===== config.mk =====
export PLATFORM = asap7
export DESIGN_NAME = paralelo_serial_tx
export DESIGN_NICKNAME = d
export VERILOG_FILES = /design/src/rtl/paralelo_serial_tx.sv
export SDC_FILE = /design/constraint.sdc
export NUM_CORES = 1
export LEC_CHECK = 0
export CORE_MARGIN = 2.5
export CORE_UTILIZATION = 40
export CORNER = WC
export DETAILED_ROUTE_END_ITERATION = 8
export DONT_BUFFER_PORTS = 1
export GPL_ROUTABILITY_DRIVEN = 0
export PLACE_DENSITY_LB_ADDON = 0.2
export SYNTH_ARGS = -nofsm -noshare
export SYNTH_HDL_FRONTEND = slang
export SYNTH_SLANG_ARGS = --single-unit

===== constraint.sdc =====
# times in ps, capacitances in fF
create_clock -name clk -period 311 [get_ports clk]
set_clock_uncertainty 10 [all_clocks]
set_input_delay 77.75 -clock clk [delete_from_list [all_inputs] [get_ports clk]]
set_output_delay 77.75 -clock clk [all_outputs]
set_load 1 [all_outputs]

===== src/rtl/paralelo_serial_tx.sv =====
// Serializes one byte per 8 clk cycles MSB-first: a COM preamble after reset, then data or IDLE filler.
// Bytes appear 1 cycle after their load edge; no backpressure. Optional BYTE_COUNT_EN adds the byte_count port.
module paralelo_serial_tx #(
  parameter int unsigned SYNC_COUNT = 4,
  parameter logic [7:0]  COM_BYTE   = 8'hBC,
  parameter logic [7:0]  IDLE_BYTE  = 8'h7C
) (
  input  logic        clk,
  input  logic        reset_L,
  input  logic [7:0]  data_in,
  input  logic        valid_in,
  output logic        data_out,
  output logic        byte_strobe,
`ifdef BYTE_COUNT_EN
  output logic [15:0] byte_count,
`endif
  output logic        sync_done
);

  typedef enum logic {SYNC_ST, DATA_ST} state_t;

  localparam logic [3:0] SYNC_CNT = 4'(SYNC_COUNT);

  state_t      state;
  state_t      state_nxt;
  logic [2:0]  bit_cnt;
  logic [7:0]  shift_reg;
  logic [3:0]  com_cnt;
  logic        load_edge;
  logic        com_load;
  logic [7:0]  next_byte;

  assign load_edge = (bit_cnt == 3'd7);
  // Preamble slots still owed; with SYNC_COUNT==1 the first load edge already takes data.
  assign com_load  = (state == SYNC_ST) && (com_cnt < SYNC_CNT);

  always_ff @(posedge clk or negedge reset_L) begin
    if (!reset_L) begin
      state <= SYNC_ST;
    end else begin
      state <= state_nxt;
    end
  end

  always_comb begin
    state_nxt = state;
    if (load_edge && (state == SYNC_ST)) begin
      if (!com_load || ((com_cnt + 4'd1) == SYNC_CNT)) begin
        state_nxt = DATA_ST;
      end
    end
  end

  always_comb begin
    byte_strobe = load_edge;
    sync_done   = (state == DATA_ST);
    data_out    = shift_reg[7];
  end

  always_comb begin
    next_byte = IDLE_BYTE;
    if (com_load) begin
      next_byte = COM_BYTE;
    end else if (valid_in) begin
      next_byte = data_in;
    end
  end

  always_ff @(posedge clk or negedge reset_L) begin
    if (!reset_L) begin
      bit_cnt   <= 3'd0;
      shift_reg <= COM_BYTE;
      com_cnt   <= 4'd1;
    end else begin
      bit_cnt <= bit_cnt + 3'd1;
      if (load_edge) begin
        shift_reg <= next_byte;
        if (com_load) begin
          com_cnt <= com_cnt + 4'd1;
        end
      end else begin
        shift_reg <= {shift_reg[6:0], 1'b0};
      end
    end
  end

`ifdef BYTE_COUNT_EN
  always_ff @(posedge clk or negedge reset_L) begin
    if (!reset_L) begin
      byte_count <= 16'd0;
    end else if (load_edge && !com_load && valid_in) begin
      byte_count <= byte_count + 16'd1;
    end
  end
`endif

endmodule


==> results of run 1 <==
cells in the final DEF, fill, tap and decap left out, drive strengths merged:
master / n
DFFASRHQN: 16
AO21: 1
OR3: 2
AOI21: 1
OA211: 3
NAND3: 1
AND2: 2
TIEHI: 16
AO22: 1
BUF: 23
XOR2: 2
OAI21: 3
INV: 12
OA21: 1
AOI22: 4
AND3: 1
NOR2: 1
final cells by class:
type | count | share of cell area
flip-flops and latches | 16 | 0.457
multi-input cells | 23 | 0.220
repair buffers | 20 | 0.137
well taps | 34 | 0.0747
tie cells | 16 | 0.0527
inverters | 12 | 0.0418
clock buffers | 3 | 0.0165
metal layers:
layer  vias up  part of all wire
M1         229                 -
M7           -                 0
M2         336              0.37
M6           0                 0
M3          21              0.45
M5           0             0.051
M4           9              0.13
logic make-up (layout without fill, tap and decap cells):
family	Yosys count	in the layout	share of synthesized area
AO/OA/AOI/OAI	14	14	0.180
flip-flops	16	16	0.628
other	1	16	0.00453
AND/OR/NAND/NOR	7	7	0.0831
buffers and inverters	13	35	0.0710
XOR/XNOR	2	2	0.0332
power by group through the flow:
stage	Sequential (mW)	Clock (mW)	Combinational (mW)
floorplan	0.0370	0	0.00236
global placement	0.0370	0	0.00252
detailed placement	0.0370	0	0.00253
CTS	0.0360	0.0214	0.00390
global route	0.0360	0.0231	0.00477
finish	0.0360	0.0213	0.00440
worst min path at each step:
stage              endpoint  slack [ps]  cells past startpoint
2_1_floorplan    com_cnt[0]          25                      0
3_3_place_gp   shift_reg[7]          27                      0
3_5_place_dp   shift_reg[2]          28                      0
4_1_cts        shift_reg[2]           2                      2
5_1_grt        shift_reg[3]         0.6                      2
6_report       shift_reg[4]           2                      2
repair_timing:
item,CTS,global route
setup buffers,6,2
gates resized for setup,4,4
pin swaps,2,5
hold endpoints to repair,17,3
hold buffers,2,3
endpoints found under the setup margin,4,14
stage by stage:
| step | cell area (um2) | total power, mW |
|---|---|---|
| after floorplan | 10.4 | 0.0393 |
| after global placement | 11.8 | 0.0395 |
| after detailed placement | 11.8 | 0.0396 |
| after CTS | 12.8 | 0.0613 |
| after global routing | 13.3 | 0.0638 |
| final | 13.3 | 0.0616 |
critical path: stages (launching register included):
cell         delay (ps)
DFFASRHQNx1         102
OR3x1                57
INVx2                16
BUFx3                25
==> results.json, run 1 <==
{
  "grt_most_used_layer": "M2",
  "dp_hpwl_um": 139,
  "rsz0062_at_grt": "true",
  "dr.pass1.iters": 2,
  "cts_buffers": 3,
  "grt_overflow_total": 0,
  "setup_viol": 12,
  "core_um2": 22.3,
  "min-delay-start": "data_in[4]",
  "power_frac_clock": 0.345,
  "drt_iter0_markers": 22,
  "wl_m3_um": 78,
  "reg2reg_depth": 4,
  "cp-end-kind": "output port",
  "use_m4": 0.0192,
  "grt_pass1_wl_um": 286,
  "ant_nets": 0,
  "ys.flop_type": "DFFASRHQNx1",
  "clk_path_buf_depth": 2,
  "dr_wl_m4_um": 22,
  "syn-cell-area_um2": 9.65,
  "synthCells": 53,
  "avgSynthCellArea_um2": 0.182,
  "start_kind": "register",
  "finalHoldViolations": 0,
  "worst_pin_slew_ps": 121,
  "holdCritPathClass": "in2reg",
  "fin_nets": 103,
  "finalWorstSetupSlack_ps": -39.6,
  "drt-m2-wl_um": 65,
  "crit_type": "reg2out",
  "max_freq_ghz": 2.85,
  "die_x_um": 9.91,
  "maxSlewHeadroom": 0.621,
  "ys_ff_latch": 16,
  "r2r_end": "com_cnt[1]",
  "rows": 17,
  "gr-usage-m2": 0.0482,
  "pwr_density_cell_nw_per_um2": 4650,
  "crit_path_end": "byte_strobe",
  "drc": 0,
  "clk_pin_slew_worst_paths_ps": 40,
  "initial_core_util": 0.433,
  "dp.cells": 108,
  "synth-async-reset-ratio": 1.00,
  "wirelength_um": 175,
  "reg2reg_from": "bit_cnt[2]",
  "cp.required_ps": 223,
  "die_h_um": 9.91,
  "area_growth_pct": 37.5,
  "largest_reg_flops": 8,
  "via_count": 595,
  "r2r_slack_ps": -31,
  "p_int_mw": 0.0446,
  "arrival_ps": 263,
  "timing.final.crit_share": 1.13,
  "ys_seq_area_frac": 0.628,
  "switching_share": 0.273,
  "layout-drive-gt1-share": 0.389,
  "io_pins": 14,
  "holdWs_ps": 2.26,
  "ys_types": 18,
  "grt_pass1_vias": 577,
  "violations": "setup timing",
  "cap_viol_max_count": 0,
  "clkLatencyLatePin_ps": 62,
  "p_seq_frac": 0.584,
  "use_m3": 0.0371,
  "ir_drop_v": 0.00180,
  "htree_levels": 1,
  "netlist_top_cells_count": "16 x DFFASRHQNx1, 11 x INVx1, 4 x AOI22x1",
  "synth.most_common_cell": "DFFASRHQNx1",
  "routedWlPerCell_um": 1.41,
  "yosysWarnings": 1,
  "n_fill_cell": 119,
  "tns_ps": -246,
  "pre_cts_ws_ps": -4.65,
  "combPwrFrac": 0.071,
  "power.switching_mw": 0.0168,
  "synth_top_area_share": 0.628,
  "final_core_util": 0.595,
  "gr-usage-all-layers": 0.0234,
  "cts_tree": "built",
  "root_buffer": "BUFx2",
  "status": "complete, but fails checks",
  "synth_area_leaders": "DFFASRHQNx1 63%, AOI22x1 6.0%, INVx1 5.0%",
  "cts.sinks": 16,
  "avgViaCountPerCell": 4.80,
  "p_leak_nw": 151,
  "synth_area_leader_cell": "DFFASRHQNx1",
  "port_buffers": 0,
  "antenna_cells": 0,
  "final-instance-count-excl-fill": 124,
  "grt_max_degree": 17,
  "critPathMaxFanout": 2,
  "die-area_um2": 98.2,
  "seq_area_um2": 6.07,
  "maxSlewViolCount": 0,
  "cp-startpoint": "bit_cnt[2]",
  "min_period_ps": 351,
  "multi_input_area_um2": 2.92
}
No activity file was read; power rests on OpenSTA's default activity.
==> run 2, diff against run 1 <==
==> constraint.sdc (replaced) <==
# times in ps, capacitances in fF
create_clock -name clk -period 311 [get_ports clk]
set_clock_uncertainty 10 [all_clocks]
set_input_delay 62.2 -clock clk [delete_from_list [all_inputs] [get_ports clk]]
set_output_delay 62.2 -clock clk [all_outputs]
set_load 1 [all_outputs]
==> run 2 against run 1 <==
Effect of this change:
- the flow still finishes with violations (setup timing)
- setup slack improved by 9.4 ps
- critical path type is now reg2reg
- worst hold slack improved by 7.5 ps
- fmax increased by 2.8%
- core utilization up 1.4 points
- sequential share of layout area fell by 1.0 points
==> results.json, run 2 (same netlist as run 1, synthesis figures left out) <==
{
  "status": "complete, but fails checks",
  "violations": "setup timing",
  "ir_drop_v": 0.00182,
  "rsz0062_at_grt": "true",
  "cp_slowest_stage_delay_ps": 102,
  "initial_core_util": 0.433,
  "grt_overflow_total": 0,
  "ant_nets": 0,
  "layout-drive-gt1-share": 0.398,
  "die_h_um": 9.91,
  "maxSlewViolCount": 0,
  "setup_viol": 11,
  "largest_reg_flops": 8,
  "n_fill_cell": 119,
  "power.switching_mw": 0.0172,
  "timing.final.crit_share": 1.10,
  "cp-end-kind": "register",
  "wirelength_um": 178,
  "cp.required_ps": 336,
  "holdWs_ps": 9.80,
  "dp_hpwl_um": 139,
  "cts_tree": "built",
  "final_cell_mix": "16 x DFFASRHQNx1, 16 x TIEHIx1, 14 x BUFx2, 11 x INVx1, 7 x BUFx3",
  "cts.sinks": 16,
  "path_buf_inv": 1,
  "rows": 17,
  "via_count": 620,
  "worstPathCellList": "OR3x1 -> BUFx3 -> OR3x1 -> XOR2x2",
  "start_kind": "register",
  "finalHoldViolations": 0,
  "gr-usage-all-layers": 0.0225,
  "slowest_stage": "DFFASRHQNx1",
  "pre_cts_ws_ps": -4.65,
  "fin_nets": 106,
  "pwr_density_cell_nw_per_um2": 4590,
  "port_buffers": 0,
  "cap_viol_max_count": 0,
  "root_buffer": "BUFx2",
  "p_seq_frac": 0.577,
  "die-area_um2": 98.2,
  "holdCritPathClass": "in2reg",
  "switching_share": 0.275,
  "design_power_total_mw": 0.0623,
  "grt_pass1_wl_um": 277,
  "drt_iter0_markers": 21,
  "power_frac_clock": 0.344,
  "routedWlPerCell_um": 1.40,
  "die_x_um": 9.91,
  "htree_levels": 1,
  "area_growth_pct": 40.6,
  "grt_max_degree": 17,
  "critPathMaxFanout": 3,
  "grt_pass1_vias": 565,
  "combPwrFrac": 0.079,
  "antenna_cells": 0,
  "worst_pin_slew_ps": 123,
  "cts_buffers": 3,
  "finalWorstSetupSlack_ps": -30.2,
  "dr.pass1.iters": 2,
  "clk_pin_slew_worst_paths_ps": 41,
  "worst_path_most_repeated_cell": "OR3x1",
  "io_pins": 14,
  "clk_path_buf_depth": 2,
  "tns_ps": -228,
  "drc": 0,
  "crit_type": "reg2reg",
  "arrival_ps": 367,
  "clkLatencyLatePin_ps": 63,
  "final_core_util": 0.608,
  "core_um2": 22.3,
  "max_freq_ghz": 2.93,
  "maxSlewHeadroom": 0.615,
  "path_delay_family": "simple AND/OR/NAND/NOR gates",
  "p_leak_nw": 157,
  "p_int_mw": 0.0450,
  "avgViaCountPerCell": 4.88,
  "min_period_ps": 341
}
## run 2: cell count changes in the layout (fill, tap and decap cells not counted)
cell	previous run	this run
BUFx6f	4	5
INVx2	2	1
BUFx3	5	7
INVx1	10	11
## run 2: worst reg2reg max path, delay by kind of cell, from the launching register on
| kind | cells | stage delay [ps] |
|---|---|---|
| AND/OR/NAND/NOR | 2 | 112 |
| flip-flops | 1 | 102 |
| buffers and inverters | 1 | 35 |
| XOR/XNOR | 1 | 55 |
## run 2: final timing paths
path | startpoint | to | slack, ps | cells past startpoint
max | bit_cnt[2] | com_cnt[1] | -30 | 4
min in group asynchronous | reset_L | bit_cnt[2] | 17 | 2
min reg2reg | shift_reg[2] | shift_reg[3] | 62 | 1
max in group asynchronous | reset_L | shift_reg[2] | 201 | 2
max reg2reg | bit_cnt[2] | com_cnt[1] | -30 | 4
min | data_in[0] | shift_reg[0] | 10 | 2
## run 2: what timing repair did
action / 4_1_cts / 5_1_grt
setup endpoints to repair: 3 / 11
gates resized for setup: 3 / 8
pin swaps: 3 / 9
setup buffers: 3 / 5
hold buffers: 8 / 0
cloned: 0 / 0
endpoints found under the hold margin: 22 / 0
## run 2: final cells by class
type	count	area, um2	share of cell area
Multi-Input combinational cell	23	2.92	0.215
Clock buffer	3	0.219	0.0161
Timing Repair Buffer	23	2.14	0.158
Tap cell	34	0.991	0.0730
Tie cell	16	0.700	0.0516
Sequential cell	16	6.07	0.447
Inverter	12	0.539	0.0397
## run 2: routing by layer
layer,global-route usage,wire [um]
M4,0.0172,20
M5,0.0120,9
M7,0,0
M2,0.0464,69
M3,0.0365,80
M6,0,0
## run 2: power by group through the flow
stage / clock network (mW) / registers, mW / logic [mW]
6_report: 0.0214 / 0.0360 / 0.00493
3_5_place_dp: 0 / 0.0370 / 0.00253
3_3_place_gp: 0 / 0.0370 / 0.00252
4_1_cts: 0.0214 / 0.0360 / 0.00490
5_1_grt: 0.0231 / 0.0360 / 0.00532
2_1_floorplan: 0 / 0.0370 / 0.00236
## run 2: metrics by stage
step                      instances  instance area (um2)
after floorplan                  68                 10.4
after global placement          108                 11.8
after detailed placement        108                 11.8
after CTS                       122                 12.9
after global routing            127                 13.6
final                           127                 13.6
==> run 3, diff against run 2 <==
--- a/config.mk
+++ b/config.mk
@@ -6,7 +6,7 @@
 export NUM_CORES = 1
 export LEC_CHECK = 0
 export CORE_MARGIN = 2.5
-export CORE_UTILIZATION = 40
+export CORE_UTILIZATION = 45
 export CORNER = WC
 export DETAILED_ROUTE_END_ITERATION = 8
 export DONT_BUFFER_PORTS = 1
==> run 3 against run 2 <==
Effect of this change:
- the flow still finishes with violations (setup timing)
- critical path depth down 1
- clock power up 40%
- flip-flop and latch count stayed put
- fmax up 0.45%
- core utilization increased by 7.0 points
- setup slack gained 1.5 ps
==> results.json, run 3 (same netlist as run 1, synthesis figures left out) <==
{
  "cp.required_ps": 239,
  "drc": 0,
  "min_period_ps": 340,
  "die_h_um": 9.63,
  "cp_slowest_stage_delay_ps": 101,
  "port_buffers": 0,
  "htree_levels": 1,
  "cts_tree": "built",
  "antenna_cells": 0,
  "maxSlewHeadroom": 0.624,
  "ant_nets": 0,
  "pwr_density_cell_nw_per_um2": 5270,
  "maxSlewViolCount": 0,
  "fin_nets": 105,
  "io_pins": 14,
  "design_power_total_mw": 0.0709,
  "clk_pin_slew_worst_paths_ps": 42,
  "finalWorstSetupSlack_ps": -28.7,
  "status": "complete, but fails checks",
  "violations": "setup timing",
  "dr.pass1.iters": 2,
  "grt_pass1_wl_um": 270,
  "finalHoldViolations": 0,
  "rsz0062_at_grt": "true",
  "clkLatencyLatePin_ps": 63,
  "wirelength_um": 164,
  "final_common_cell": "BUFx2",
  "core_um2": 19.8,
  "routedWlPerCell_um": 1.31,
  "critPathMaxFanout": 2,
  "wl_m3_um": 74,
  "initial_core_util": 0.487,
  "start_kind": "register",
  "root_buffer": "BUFx2",
  "slowest_stage": "DFFASRHQNx1",
  "largest_reg_flops": 8,
  "dr_wl_m4_um": 18,
  "final_cell_mix": "18 x BUFx2, 16 x DFFASRHQNx1, 16 x TIEHIx1, 11 x INVx1",
  "drt_iter0_markers": 18,
  "dp_hpwl_um": 130,
  "setup_viol": 10,
  "worst_pin_slew_ps": 120,
  "grt_overflow_total": 0,
  "cp-end-kind": "output port",
  "die-area_um2": 92.8,
  "n_fill_cell": 103,
  "area_growth_pct": 39.4,
  "holdCritPathClass": "in2reg",
  "ir_drop_v": 0.00244,
  "grt_max_degree": 17,
  "cts_buffers": 3,
  "die_x_um": 9.63,
  "layout-drive-gt1-share": 0.398,
  "crit_type": "reg2out",
  "drt-m2-wl_um": 60,
  "p_leak_nw": 151,
  "max_freq_ghz": 2.94,
  "cts.sinks": 16,
  "worstPathCellList": "OR3x1 -> INVx2 -> BUFx6f",
  "timing.final.crit_share": 1.09,
  "via_count": 593,
  "gr-usage-all-layers": 0.0240,
  "arrival_ps": 267,
  "grt_pass1_vias": 589,
  "clk_path_buf_depth": 2,
  "avgViaCountPerCell": 4.74,
  "cap_viol_max_count": 0,
  "pre_cts_ws_ps": 0.650,
  "rows": 16
}
run 3: changes by cell type in the layout (fill, tap and decap cells not counted):
cell / previous run / this run
BUFx4f: 0 / 1
BUFx8: 0 / 1
AND2x4: 1 / 2
BUFx6f: 5 / 2
BUFx3: 7 / 4
BUFx2: 14 / 18
AND2x2: 1 / 0
run 3: metal layers:
layer  up-vias  GRT usage  share of wire
M7           -          0              0
M6           0          0              0
M5           0     0.0136          0.055
M4          11     0.0170           0.11
M3          26     0.0422           0.45
M2         322     0.0460           0.37
M1         234          -              -
run 3: power by group:
part	internal, mW	switching [mW]
clock	0.0162	0.0139
sequential	0.0355	0.000450
combinational	0.00174	0.00303
total	0.0534	0.0173
run 3: cell type report:
cell class	instances	area, um2	area share
clock buffers	4	0.394	0.0293
multi-input cells	23	2.97	0.221
well taps	32	0.933	0.0693
repair buffers	22	1.85	0.138
tie cells	16	0.700	0.0520
inverters	12	0.539	0.0401
flip-flops and latches	16	6.07	0.451
run 3: timing repair:
action                                  in CTS  in global routing
gates resized for setup                      6                  3
pin swaps                                    3                  3
hold buffers                                 8                  0
endpoints found under the setup margin       2                 11
endpoints found under the hold margin       22                  0
setup buffers                                3                  3
run 3: path summary, 6_finish.rpt:
path | from | endpoint | slack (ps) | cells after the start
min in group asynchronous | reset_L | bit_cnt[0] | 17 | 2
min | data_in[0] | shift_reg[0] | 10 | 2
max reg2reg | bit_cnt[0] | com_cnt[2] | -28 | 5
max in group asynchronous | reset_L | shift_reg[4] | 203 | 2
min reg2reg | shift_reg[4] | shift_reg[5] | 59 | 1
max | bit_cnt[0] | byte_strobe | -29 | 3
run 3: worst max-delay path, delay by kind of cell, from the launching register on:
kind,cells,cell delay (ps)
flip-flops,1,101
buffers and inverters,2,45
AND/OR/NAND/NOR,1,58
run 3: through the flow:
step                 util  hold slack (ps)  setup TNS, ps  cell area, um2  cells
finish              0.679             9.58           -116            13.5    125
global route        0.679             5.15           -199            13.5    125
CTS                 0.662             7.76           -102            13.1    122
detailed placement  0.593             13.2              0            11.8    107
global placement    0.593             11.7              0            11.8    107
floorplan               -             9.36          -60.5            10.4     68
